[config.mk]
export PLATFORM = asap7
export DESIGN_NAME = nco_core
export DESIGN_NICKNAME = d
export VERILOG_FILES = /design/src/rtl/nco_core.sv
export SDC_FILE = /design/constraint.sdc
export NUM_CORES = 1
export LEC_CHECK = 0
export ABC_AREA = 0
export BUFFER_PORTS_ARGS = -buffer_cell BUFx2_ASAP7_75t_R
export CORE_ASPECT_RATIO = 1.1
export CORE_MARGIN = 1
export CORE_UTILIZATION = 50
export CORNER = WC
export DETAILED_ROUTE_END_ITERATION = 10
export GPL_TIMING_DRIVEN = 0
export PLACE_DENSITY = 0.68
export RECOVER_POWER = 100
export SYNTH_ARGS = -nofsm -noshare
export SYNTH_HDL_FRONTEND = slang
export SYNTH_SLANG_ARGS = --single-unit
[constraint.sdc]
# times in ps, capacitances in fF
create_clock -name clk -period 990 [get_ports clk]
set_clock_uncertainty 15 [all_clocks]
set_input_delay 99 -clock clk [delete_from_list [all_inputs] [get_ports clk]]
set_output_delay 99 -clock clk [all_outputs]
set_load 1 [all_outputs]
[src/rtl/nco_core.sv]
// Numerically controlled oscillator: phase accumulator feeding square, sawtooth
// and triangle shapers, with tuning updates deferred to period boundaries.
module nco_core #(
  parameter int ACC_W = 64,
  parameter int OUT_W = 16
) (
  input  logic             clk,
  input  logic             reset,
  input  logic             enable,
  input  logic [1:0]       wave,
  input  logic [ACC_W-1:0] frequency,
  input  logic [OUT_W-1:0] duty_cycle,
  output logic [OUT_W-1:0] sample,
  output logic             sample_valid,
  output logic             sync
);

  // state | meaning
  // IDLE  | phase and outputs held at zero, active registers track the inputs
  // RUN   | accumulator stepping every clock, samples valid
  typedef enum logic {
    S_IDLE = 1'b0,
    S_RUN  = 1'b1
  } state_t;

  state_t           state_q, state_d;
  logic [ACC_W-1:0] phase_q, phase_d;
  logic [ACC_W-1:0] f_act_q, f_act_d;
  logic [1:0]       w_act_q, w_act_d;
  logic [OUT_W-1:0] d_act_q, d_act_d;
  logic [OUT_W-1:0] sample_q, sample_d;
  logic             valid_q, valid_d;
  logic             sync_q, sync_d;

  logic [ACC_W:0]   sum;
  logic [OUT_W-1:0] p;
  logic [OUT_W-1:0] tri_q;
  logic [OUT_W-1:0] wave_val;
  logic             load;

  assign sum   = {1'b0, phase_q} + {1'b0, f_act_q};
  assign p     = phase_q[ACC_W-1 -: OUT_W];
  assign tri_q = {p[OUT_W-2:0], 1'b0};

  always_comb begin
    wave_val = '0;
    case (w_act_q)
      2'b00:   wave_val = (p < d_act_q) ? '1 : '0;
      2'b01:   wave_val = p;
      2'b10:   wave_val = p[OUT_W-1] ? ~tri_q : tri_q;
      default: wave_val = '0;
    endcase
  end

  always_comb begin
    state_d  = state_q;
    phase_d  = phase_q;
    f_act_d  = f_act_q;
    w_act_d  = w_act_q;
    d_act_d  = d_act_q;
    sample_d = sample_q;
    valid_d  = valid_q;
    sync_d   = sync_q;
    load     = 1'b0;

    case (state_q)
      S_IDLE: begin
        phase_d  = '0;
        sample_d = '0;
        valid_d  = 1'b0;
        sync_d   = 1'b0;
        load     = 1'b1;
        if (enable) state_d = S_RUN;
      end
      S_RUN: begin
        if (!enable) begin
          state_d  = S_IDLE;
          phase_d  = '0;
          sample_d = '0;
          valid_d  = 1'b0;
          sync_d   = 1'b0;
        end else begin
          phase_d  = sum[ACC_W-1:0];
          sample_d = wave_val;
          valid_d  = 1'b1;
          sync_d   = sum[ACC_W];
          // a stalled accumulator never wraps, so it must accept new settings directly
          load     = sum[ACC_W] || (f_act_q == '0);
        end
      end
      default: state_d = S_IDLE;
    endcase

    if (load) begin
      f_act_d = frequency;
      w_act_d = wave;
      d_act_d = duty_cycle;
    end
  end

  always_ff @(posedge clk) begin
    if (!reset) begin
      state_q  <= S_IDLE;
      phase_q  <= '0;
      f_act_q  <= '0;
      w_act_q  <= '0;
      d_act_q  <= '0;
      sample_q <= '0;
      valid_q  <= 1'b0;
      sync_q   <= 1'b0;
    end else begin
      state_q  <= state_d;
      phase_q  <= phase_d;
      f_act_q  <= f_act_d;
      w_act_q  <= w_act_d;
      d_act_q  <= d_act_d;
      sample_q <= sample_d;
      valid_q  <= valid_d;
      sync_q   <= sync_d;
    end
  end

  assign sample       = sample_q;
  assign sample_valid = valid_q;
  assign sync         = sync_q;

endmodule

* Word-level counts from Yosys, hierarchy flattened *
Index checks and enable logic that the tools add are counted.

storage, ports and cells
  input port bits = 85
  word-level logic and storage cells = 30
  output and inout bits = 18
  register bits after elaboration = 165

cells by class
  magnitude comparators = 1
  multiplexer cells = 13
  eq/ne operators = 2
  bitwise gates (word level) = 2
  add/sub/neg operators = 1
  reductions and logical operators = 3

operators with widths
  cell                                           number
  case mux 64 bit (2 select lines)               1
  adder 64 x 64 -> 65 bit                        1
  logical NOT 64 bit                             1
  two-way mux 64 bit                             1
  two-way mux 16 bit                             3
  case mux 16 bit (3 select lines)               1
  case mux 16 bit (2 select lines)               1
  < comparator 16 bit                            1
  NOT 16 bit                                     1
  case mux 1 bit (2 select lines)                3
  two-way mux 1 bit                              3
  == test 2 x 1 -> 1 bit, second input constant  1
  == test 2 bit, second input constant           1
  logical NOT 2 bit                              1
  logical OR 1 bit                               1
  NOT 1 bit                                      1

* Longest topological paths before layout *
Gate-level depths: netlist (run 1).

  depth after elaboration = 5
  depth in mapped cells = 14
  gate-level depth less buffers = 11

* Least setup slack after synthesis (run 1) *
OpenSTA, ideal clock, no wires.

  path type = register to register
  start = register f_act_q[1]
  end = register f_act_q[26]
  period minus slack after synthesis = 704.6 ps
  arrival time = 662.3 ps
  setup slack = 285.4 ps
  library setup time = 27.3 ps
  path buffers = 3
  stages on the path, launching flop included = 15
  path through = DFFHQNx1 -> INVx1 -> FAx1 -> MAJx2 -> OA211x2 -> OR4x1 -> AO21x1 -> AO21x1 -> NAND2x1 -> AOI211x1 -> BUFx6f -> BUFx12f -> NAND2x1 -> OA211x2 -> BUFx3

between the ends
  longest elaborated chain between the ends = 4
  elaborated cells on any way between the ends = 5
  classes of those cells = 1 x add/sub; 2 x mux; 2 x reduce/logical

ends and longest elaborated chain
  element                                                        RTL line  source
  from (decl)                                                    28        logic [ACC_W-1:0] f_act_q, f_act_d;
  from (signal assigned)                                         114       f_act_q <= f_act_d;
  adder 64 x 64 -> 65 bit or logical NOT 64 bit (tied branches)  41, 88
  logical OR 1 bit *                                             88        load = sum[ACC_W] || (f_act_q == '0);
  two-way mux 1 bit *                                            76        if (!enable) begin
  case mux 1 bit (2 select lines) *                              66        case (state_q)

Mark *: on every way between the ends. The rest lies on a longest branch, timed or not.
A chain may end at the register's enable or synchronous reset.

* Worst setup path after layout (run 1) *
  start = register f_act_q[1]
  end = register f_act_q[38]

Same word-level chain as after synthesis.

==> results of run 1 <==
==> state kept, by name, indices dropped and copies added, names as in the netlist <==
register and count:
sync 1, d_act_q 16, f_act_q 64, state_q 1, phase_q 64, sample 16
sample_valid 1, w_act_q 2
==> critical path, delay by kind of cell, from the launching register on <==
family / cells / cell delay [ps]
and+or+nand+nor: 3 / 131
DFF: 1 / 103
AOI/OAI and AO/OA: 5 / 226
buffers and inverters: 4 / 201
adders and majority gates: 2 / 104
==> final timing paths <==
path	slack, ps	end	start
setup / recovery	179	f_act_q[38]	f_act_q[1]
hold / removal	13	state_q	enable
setup reg to reg	179	f_act_q[38]	f_act_q[1]
hold reg to reg	103	phase_q[0]	state_q
==> kinds of logic (layout without fill, tap and decap cells) <==
logic type / count (synthesis) / count (layout) / share of synthesized area
fa+ha+maj: 43 / 43 / 0.0305
buf+inv: 245 / 380 / 0.101
flops: 165 / 165 / 0.256
simple gates: 471 / 471 / 0.227
compound gates: 381 / 381 / 0.248
xor+xnor: 161 / 161 / 0.138
==> cell usage after synthesis, types with 5 or more instances <==
cell type,instances,area (µm²)
AO21x1,49,4.29
OR3x1,31,2.71
XNOR2x2,92,14.8
AND2x2,121,10.6
XOR2x2,69,11.1
AND5x1,10,1.17
OA22x2,17,2.48
BUFx2,64,4.67
OR2x2,61,5.34
AO22x1,6,0.787
AND3x1,23,2.01
BUFx3,95,8.31
AO221x1,22,3.21
BUFx12f,8,2.10
AO211x2,9,2.10
DFFHQNx1,165,48.1
OAI22x1,22,3.21
MAJx2,42,5.51
AOI21x1,11,1.28
NAND2x1,142,12.4
OR4x1,15,1.53
OA21x2,79,8.06
NOR2x1,17,1.49
OA211x2,113,13.2
INVx1,74,3.24
AO31x2,5,1.17
AND4x1,47,4.80
OAI21x1,31,3.62
==> through the flow <==
stage / utilization / cell area [µm²] / hold slack, ps / worst slack (ps) / std cells
2_1_floorplan: - / 188 / 85.0 / 285 / 1466
3_3_place_gp: 0.542 / 199 / 109 / 229 / 1716
3_5_place_dp: 0.542 / 199 / 108 / 226 / 1716
4_1_cts: 0.558 / 205 / 8.20 / 223 / 1749
5_1_grt: 0.551 / 203 / 3.63 / 147 / 1749
6_report: 0.551 / 203 / 13.4 / 179 / 1749
==> area by class of cell <==
type,count,share of cell area
multi-input cells,1056,0.595
clock inverters,10,0.00576
clock buffers,22,0.0229
flip-flops and latches,165,0.238
well taps,148,0.0213
inverters,74,0.0160
plain buffers,171,0.0641
repair buffers,103,0.0371
==> power breakdown <==
part	switching [W]	leakage, nW	internal (W)
combinational	0.0000361	2080	0.0000418
clock	0.0000645	113	0.0000821
sequential	0.00000708	447	0.000163
total	0.000108	2640	0.000286
==> per-layer routing <==
| metal | vias up | GRT usage | wire [µm] |
|---|---|---|---|
| M1 | 5288 | - | - |
| M2 | 7448 | 0.253 | 1660 |
| M3 | 614 | 0.224 | 2030 |
| M4 | 80 | 0.0277 | 316 |
| M5 | 0 | 0.0287 | 104 |
| M6 | 0 | 0 | 0 |
| M7 | - | 0 | 0 |
==> impl_metrics.yaml, run 1 <==
layout:
  nets: 1674
  syn2layout_area_growth_pct: 7.98
  diodes: 0
  fill_cells: 2003
  drive_gt1_frac: 0.575
  regArea_um2: 48.1
  final_common_cell: "BUFx2"
  multi_input_area_um2: 121
  mostFrequentLayoutCells: "BUFx2, DFFHQNx1, NAND2x1"
worst_setup_path:
  cp-end-kind: "register"
  ff2ff_path_depth: 14
  cp-start-kind: "register"
  arrival_ps: 908
  cp.required_ps: 1087
  crit_path_frequent_cell: "BUFx2"
  crit_path_max_fanout: 10
  cp_slowest_cell: "DFFHQNx1"
  slowest_delay_ps: 103
  cp_cell_sequence: "INVx1 -> FAx1 -> MAJx2 -> OA211x2 -> OR4x1 -> AO21x1 -> AO21x1 -> NAND2x1 -> AOI211x1 -> BUFx2 -> BUFx2 -> NAND2x1 -> OA211x2 -> BUFx2"
  path_class: "reg2reg"
placed_design:
  hpwl_um: 3280
  gp_congestion: 0.607
  io_buffers: 102
sta:
  setup-violations-final: 0
  slew_headroom: 0.592
  period_needed_ps: 811
  tns_ps: 0
  worst_pin_slew_ps: 131
  maxSlewViolCount: 0
  post-route-period-util: 0.819
  rsz0062_at_grt: "no"
  hold_viol: 0
  max_clock_freq_ghz: 1.23
hold_path:
  hold_depth: 2
  min_path_type: "in2reg"
logic_synthesis:
  ys_seq_elements: 165
  netlist_instances: 1466
  syn_avg_cell_area_um2: 0.128
  yosys_warnings: 1
  ys_seq_area_frac: 0.256
  synth_cell_types: 42
  syn_area_um2: 188
  synth.net_count: 1552
  synth-main-ff-cell: "DFFHQNx1"
  async_flop_share: 0
clock_network:
  clock_path_buffers: 2
  cts_resized: 0
  cts_tree: "built"
  numCtsBuffers: 17
  h-tree-depth: 4
  cts_setup_buffers: 0
  postCtsHoldBufs: 1
  clk_latency_ps: 133
  cts-root-buf: "BUFx4"
  clkSinkCount: 165
  clk_pin_slew_worst_paths_ps: 28
global_route:
  grt_max_degree: 17
  grt_usage: 0.110
  grt_pass1_wl_um: 6290
  grt_pass1_vias: 12077
  gr-total-overflow: 0
power:
  power_density_nw_per_um2: 1960
  leakage_nw: 2640
  power_w: 0.000397
  ir_drop_uv: 1390
detailed_routing:
  routed-via-count: 13430
  detail-route-antenna-nets: 0
  avgRoutedWirePerCell_um: 2.35
  routed_wl_um: 4120
  vias_per_cell: 7.68
  first_pass_iters: 4
  drc: 0
  drt_iter0_markers: 262
die:
  io_pins: 103
  core_um2: 368
  initial_core_util: 0.510
  placement_rows: 74
  dieArea_um2: 457
  die_y_um: 22.3
  die_w_um: 20.5
status:
  status: "finished clean"
flow_run:
  maxCapViolations: 0
Note: power is estimated with default switching activity, not from simulation.
==> run 2: changes to the inputs <==
--- a/config.mk
+++ b/config.mk
@@ -13,7 +13,7 @@
 export CORNER = WC
 export DETAILED_ROUTE_END_ITERATION = 10
 export GPL_TIMING_DRIVEN = 0
-export PLACE_DENSITY = 0.68
+export PLACE_DENSITY = 0.71
 export RECOVER_POWER = 100
 export SYNTH_ARGS = -nofsm -noshare
 export SYNTH_HDL_FRONTEND = slang
==> constraint.sdc (replaced) <==
# times in ps, capacitances in fF
create_clock -name clk -period 730 [get_ports clk]
set_clock_uncertainty 15 [all_clocks]
set_input_delay 73 -clock clk [delete_from_list [all_inputs] [get_ports clk]]
set_output_delay 73 -clock clk [all_outputs]
set_load 1 [all_outputs]
==> impl_metrics.yaml, run 2 (same netlist as run 1, synthesis figures left out) <==
status:
  status: "finished clean"
power:
  power_w: 0.000574
  internal_power_w: 0.000426
  pwr-share-clk: 0.389
  pwr-share-seq: 0.402
  leakage_nw: 2890
  switchingPower_w: 0.000145
  ir_drop_uv: 1210
  power_density_nw_per_um2: 2680
  combinationalPowerShare: 0.210
  swShare: 0.253
layout:
  fill_cells: 1920
  diodes: 0
  nets: 1771
  mostFrequentLayoutCells: "BUFx2, DFFHQNx1, NAND2x1"
  syn2layout_area_growth_pct: 14.0
  drive_gt1_frac: 0.600
  fin_cells: 1845
  final_common_cell: "BUFx2"
  final_core_util: 0.581
  reg.largest.list: "f_act_q (64), phase_q (64)"
die:
  die_w_um: 20.5
  io_pins: 103
  placement_rows: 74
  die_y_um: 22.3
  dieArea_um2: 457
  core_um2: 368
  initial_core_util: 0.510
sta:
  worst_pin_slew_ps: 134
  rsz0062_at_grt: "yes"
  tns_ps: 0
  setup_ws_ps: 12.3
  hold_viol: 0
  post-route-period-util: 0.983
  maxSlewViolCount: 0
  slew_headroom: 0.580
  setup-violations-final: 0
  period_needed_ps: 718
  max_clock_freq_ghz: 1.39
detailed_routing:
  first_pass_iters: 4
  drt_iter0_markers: 338
  routed-via-count: 13761
  avgRoutedWirePerCell_um: 2.26
  routed_wl_um: 4170
  drc: 0
  detail-route-antenna-nets: 0
  vias_per_cell: 7.46
global_route:
  gr-total-overflow: 0
  grt_pass1_wl_um: 6390
  grt_usage: 0.110
  grt_pass1_vias: 12587
  grt_max_degree: 17
flow_run:
  maxCapViolations: 0
clock_network:
  clock_path_buffers: 2
  numCtsBuffers: 17
  cts-root-buf: "BUFx4"
  clkSinkCount: 165
  clk_pin_slew_worst_paths_ps: 26
  cts_tree: "built"
  h-tree-depth: 4
  clk_latency_ps: 133
worst_setup_path:
  worstSetupPathDepth: 14
  path_class: "reg2reg"
  crit_path_max_fanout: 10
  cpLargestDelayFamily: "compound AO/OA/AOI/OAI gates"
  r2r_setup_slack_ps: 12
  cp_slowest_cell: "DFFHQNx1"
  crit_buf_inv: 4
  ff2ff_path_depth: 14
  reg2reg_from: "f_act_q[0]"
  cp_cell_sequence: "NOR2x1 -> FAx1 -> MAJx2 -> OA211x2 -> OR4x1 -> AO21x1 -> AO21x1 -> NAND2x1 -> AOI211x1 -> BUFx6f -> BUFx6f -> BUFx4f -> OA211x2 -> BUFx3"
  worstSetupStartpoint: "f_act_q[0]"
  arrival_ps: 828
  cp.required_ps: 841
  cp-end-kind: "register"
  r2r-end: "f_act_q[5]"
  cp-start-kind: "register"
  crit_path_end: "f_act_q[5]"
  slowest_delay_ps: 89
hold_path:
  min_path_type: "in2reg"
placed_design:
  hpwl_um: 3270
  gp_congestion: 0.612
  io_buffers: 102
  dp_slack_ps: -32.1
  dp_cells: 1716
run 2: cell count changes in the layout (fill, tap and decap cells not counted), sizes merged:
cell,delta
INV,-6
BUF,+102
run 2: layout make-up:
cell class / instances / area (µm²) / share of cell area
inverter: 74 / 3.27 / 0.0153
multi-input combinational: 1056 / 121 / 0.564
clock inverter: 4 / 0.627 / 0.00293
clock buffer: 27 / 5.99 / 0.0280
timing repair buffer: 200 / 14.9 / 0.0696
sequential: 165 / 48.1 / 0.225
tap: 148 / 4.32 / 0.0202
buffer: 171 / 16.1 / 0.0751
run 2: per-stage QoR:
stage / area [µm²] / hold slack, ps
floorplan: 188 / 72.9
global placement: 199 / 108
detailed placement: 199 / 107
CTS: 212 / 0.537
global route: 214 / 8.49
finish: 214 / 12.1
run 2: power groups by stage:
stage | Combinational [W] | Sequential (W) | Clock, W
global placement | 0.000111 | 0.000238 | 0
floorplan | 0.0000950 | 0.000236 | 0
finish | 0.000120 | 0.000231 | 0.000223
global route | 0.000125 | 0.000231 | 0.000233
detailed placement | 0.000112 | 0.000238 | 0
CTS | 0.000118 | 0.000231 | 0.000225
run 2: worst min-delay path by stage:
stage,startpoint,endpoint,slack [ps],cells past startpoint
3_5_place_dp,reset,state_q,107,2
5_1_grt,frequency[18],f_act_q[18],8,5
2_1_floorplan,reset,state_q,73,1
4_1_cts,frequency[46],f_act_q[46],0.5,3
3_3_place_gp,reset,state_q,108,2
6_report,frequency[18],f_act_q[18],12,5
run 2: per-layer routing:
metal  part of all wire  GRT usage  vias up  routed length (µm)
M3                 0.50      0.229      633                2080
M4                0.084     0.0239      110                 349
M2                 0.39      0.253     7535                1630
M7                    0          0        -                   0
M1                    -          -     5481                   -
M6              0.00024          0        0                   1
M5                0.026     0.0273        2                 110
run 2: what timing repair did:
item	in CTS	in global routing
setup buffers	8	3
endpoints found under the hold margin	65	19
setup endpoints to repair	82	78
pin swaps	4	16
hold buffers	66	19
resized for setup	5	16
cloned	1	1
run 2: tightest hold or removal path, cell delays in order:
cell	delay, ps
BUFx2	23
BUFx2	26
INVx1	12
NOR2x1	14
OA21x2	34
==> run 3: changes to the inputs <==
--- a/config.mk
+++ b/config.mk
@@ -13,7 +13,7 @@
 export CORNER = WC
 export DETAILED_ROUTE_END_ITERATION = 10
 export GPL_TIMING_DRIVEN = 0
-export PLACE_DENSITY = 0.71
+export PLACE_DENSITY = 0.8
 export RECOVER_POWER = 100
 export SYNTH_ARGS = -nofsm -noshare
 export SYNTH_HDL_FRONTEND = slang
==> impl_metrics.yaml, run 3 (same netlist as run 1, synthesis figures left out) <==
sta:
  post-route-period-util: 0.991
  worst_pin_slew_ps: 129
  period_needed_ps: 724
  max_clock_freq_ghz: 1.38
  setup-violations-final: 0
  slew_headroom: 0.598
  tns_ps: 0
  maxSlewViolCount: 0
  hold_viol: 0
  rsz0062_at_grt: "yes"
worst_setup_path:
  r2r-end: "d_act_q[6]"
  path_class: "reg2reg"
  crit_path_end: "d_act_q[6]"
  r2r_setup_slack_ps: 6
  worstSetupStartpoint: "f_act_q[0]"
  arrival_ps: 819
  reg2reg_from: "f_act_q[0]"
  cp-end-kind: "register"
  cp-start-kind: "register"
  crit_path_max_fanout: 10
  ff2ff_path_depth: 14
  cp.required_ps: 825
die:
  dieArea_um2: 457
  placement_rows: 74
  io_pins: 103
  core_um2: 368
  die_w_um: 20.5
  initial_core_util: 0.510
  die_y_um: 22.3
detailed_routing:
  first_pass_iters: 4
  drc: 0
  m2Wirelength_um: 1510
  drt_iter0_markers: 261
  routed_wl_um: 4150
  routed-via-count: 13993
  avgRoutedWirePerCell_um: 2.25
  detail-route-antenna-nets: 0
  vias_per_cell: 7.59
  wl_m3_um: 2130
  dr_wl_m4_um: 369
power:
  power_density_nw_per_um2: 2550
  leakage_nw: 2850
  ir_drop_uv: 1240
  power_w: 0.000543
layout:
  drive_gt1_frac: 0.603
  syn2layout_area_growth_pct: 13.7
  diodes: 0
  mostFrequentLayoutCells: "BUFx2, DFFHQNx1, NAND2x1"
  final_common_cell: "BUFx2"
  reg.largest.list: "f_act_q (64), phase_q (64)"
  nets: 1769
global_route:
  grt_usage: 0.110
  grt_pass1_wl_um: 6450
  grt_max_degree: 17
  gr-total-overflow: 0
  grt_pass1_vias: 12930
hold_path:
  min_path_type: "in2reg"
clock_network:
  clk_pin_slew_worst_paths_ps: 26
  h-tree-depth: 4
  clock_path_buffers: 2
  cts-root-buf: "BUFx4"
  cts_tree: "built"
  clkSinkCount: 165
  numCtsBuffers: 17
  clk_latency_ps: 132
status:
  status: "finished clean"
placed_design:
  gp_congestion: 0.606
  io_buffers: 102
  hpwl_um: 3220
flow_run:
  maxCapViolations: 0
==> run 3: changes by cell type in the layout (fill, tap and decap cells not counted), sizes merged <==
| cell | delta |
|---|---|
| BUF | -6 |
| INV | +3 |
| CKINVDC | +2 |
==> run 3: what timing repair did <==
item | in CTS | in global routing
gates resized for setup | 5 | 20
endpoints found under the setup margin | 81 | 78
hold buffers | 75 | 19
hold endpoints to repair | 74 | 17
gates cloned | 1 | 3
setup buffers | 7 | 1
pin swaps | 4 | 18
==> run 3: cell type report <==
class	count	area, µm²
Inverter	74	3.25
Multi-Input combinational cell	1056	121
Sequential cell	165	48.1
Fill cell	1886	155
Timing Repair Buffer	208	15.6
Clock buffer	23	4.48
Buffer	161	14.9
Clock inverter	9	1.60
Tap cell	148	4.32
==> run 3: worst min path at each step <==
stage,cells after the start,from,to
final,3,enable,phase_q[0]
after floorplan,1,reset,state_q
after CTS,3,wave[1],w_act_q[1]
after global placement,2,reset,state_q
after global routing,3,enable,phase_q[0]
after detailed placement,2,reset,state_q
==> run 3: stage by stage <==
| stage | instance area [µm²] | hold WS, ps | utilization | setup WS [ps] | cells |
|---|---|---|---|---|---|
| 4_1_cts | 212 | 0.147 | 0.575 | 3.60 | 1831 |
| 5_1_grt | 213 | -0.00809 | 0.580 | -15.0 | 1844 |
| 3_5_place_dp | 199 | 107 | 0.542 | -25.0 | 1716 |
| 2_1_floorplan | 188 | 72.9 | - | 25.4 | 1466 |
| 3_3_place_gp | 199 | 107 | 0.542 | -24.0 | 1716 |
| 6_report | 213 | 7.84 | 0.580 | 6.21 | 1844 |
==> run 3: critical path, cell delays in order, from the launching register on <==
cell	delay [ps]
DFFHQNx1	90
NOR2x1	29
FAx1	37
MAJx2	53
OA211x2	55
OR4x1	63
AO21x1	43
AO21x1	40
NAND2x1	24
AOI211x1	53
BUFx5	71
BUFx12f	38
NAND2x1	19
OA211x2	43
BUFx3	24
==> run 3: metal layers <==
metal / GRT usage / part of all wire
M4: 0.0266 / 0.089
M2: 0.242 / 0.36
M6: 0 / 0
M7: 0 / 0
M5: 0.0315 / 0.034
M3: 0.233 / 0.51
==> run 3: where the power goes <==
group          internal (W)  leakage [nW]  switching (W)
Sequential         0.000221           447     0.00000988
Combinational     0.0000660          2290      0.0000519
Clock              0.000106           108      0.0000862
Total              0.000393          2850       0.000148
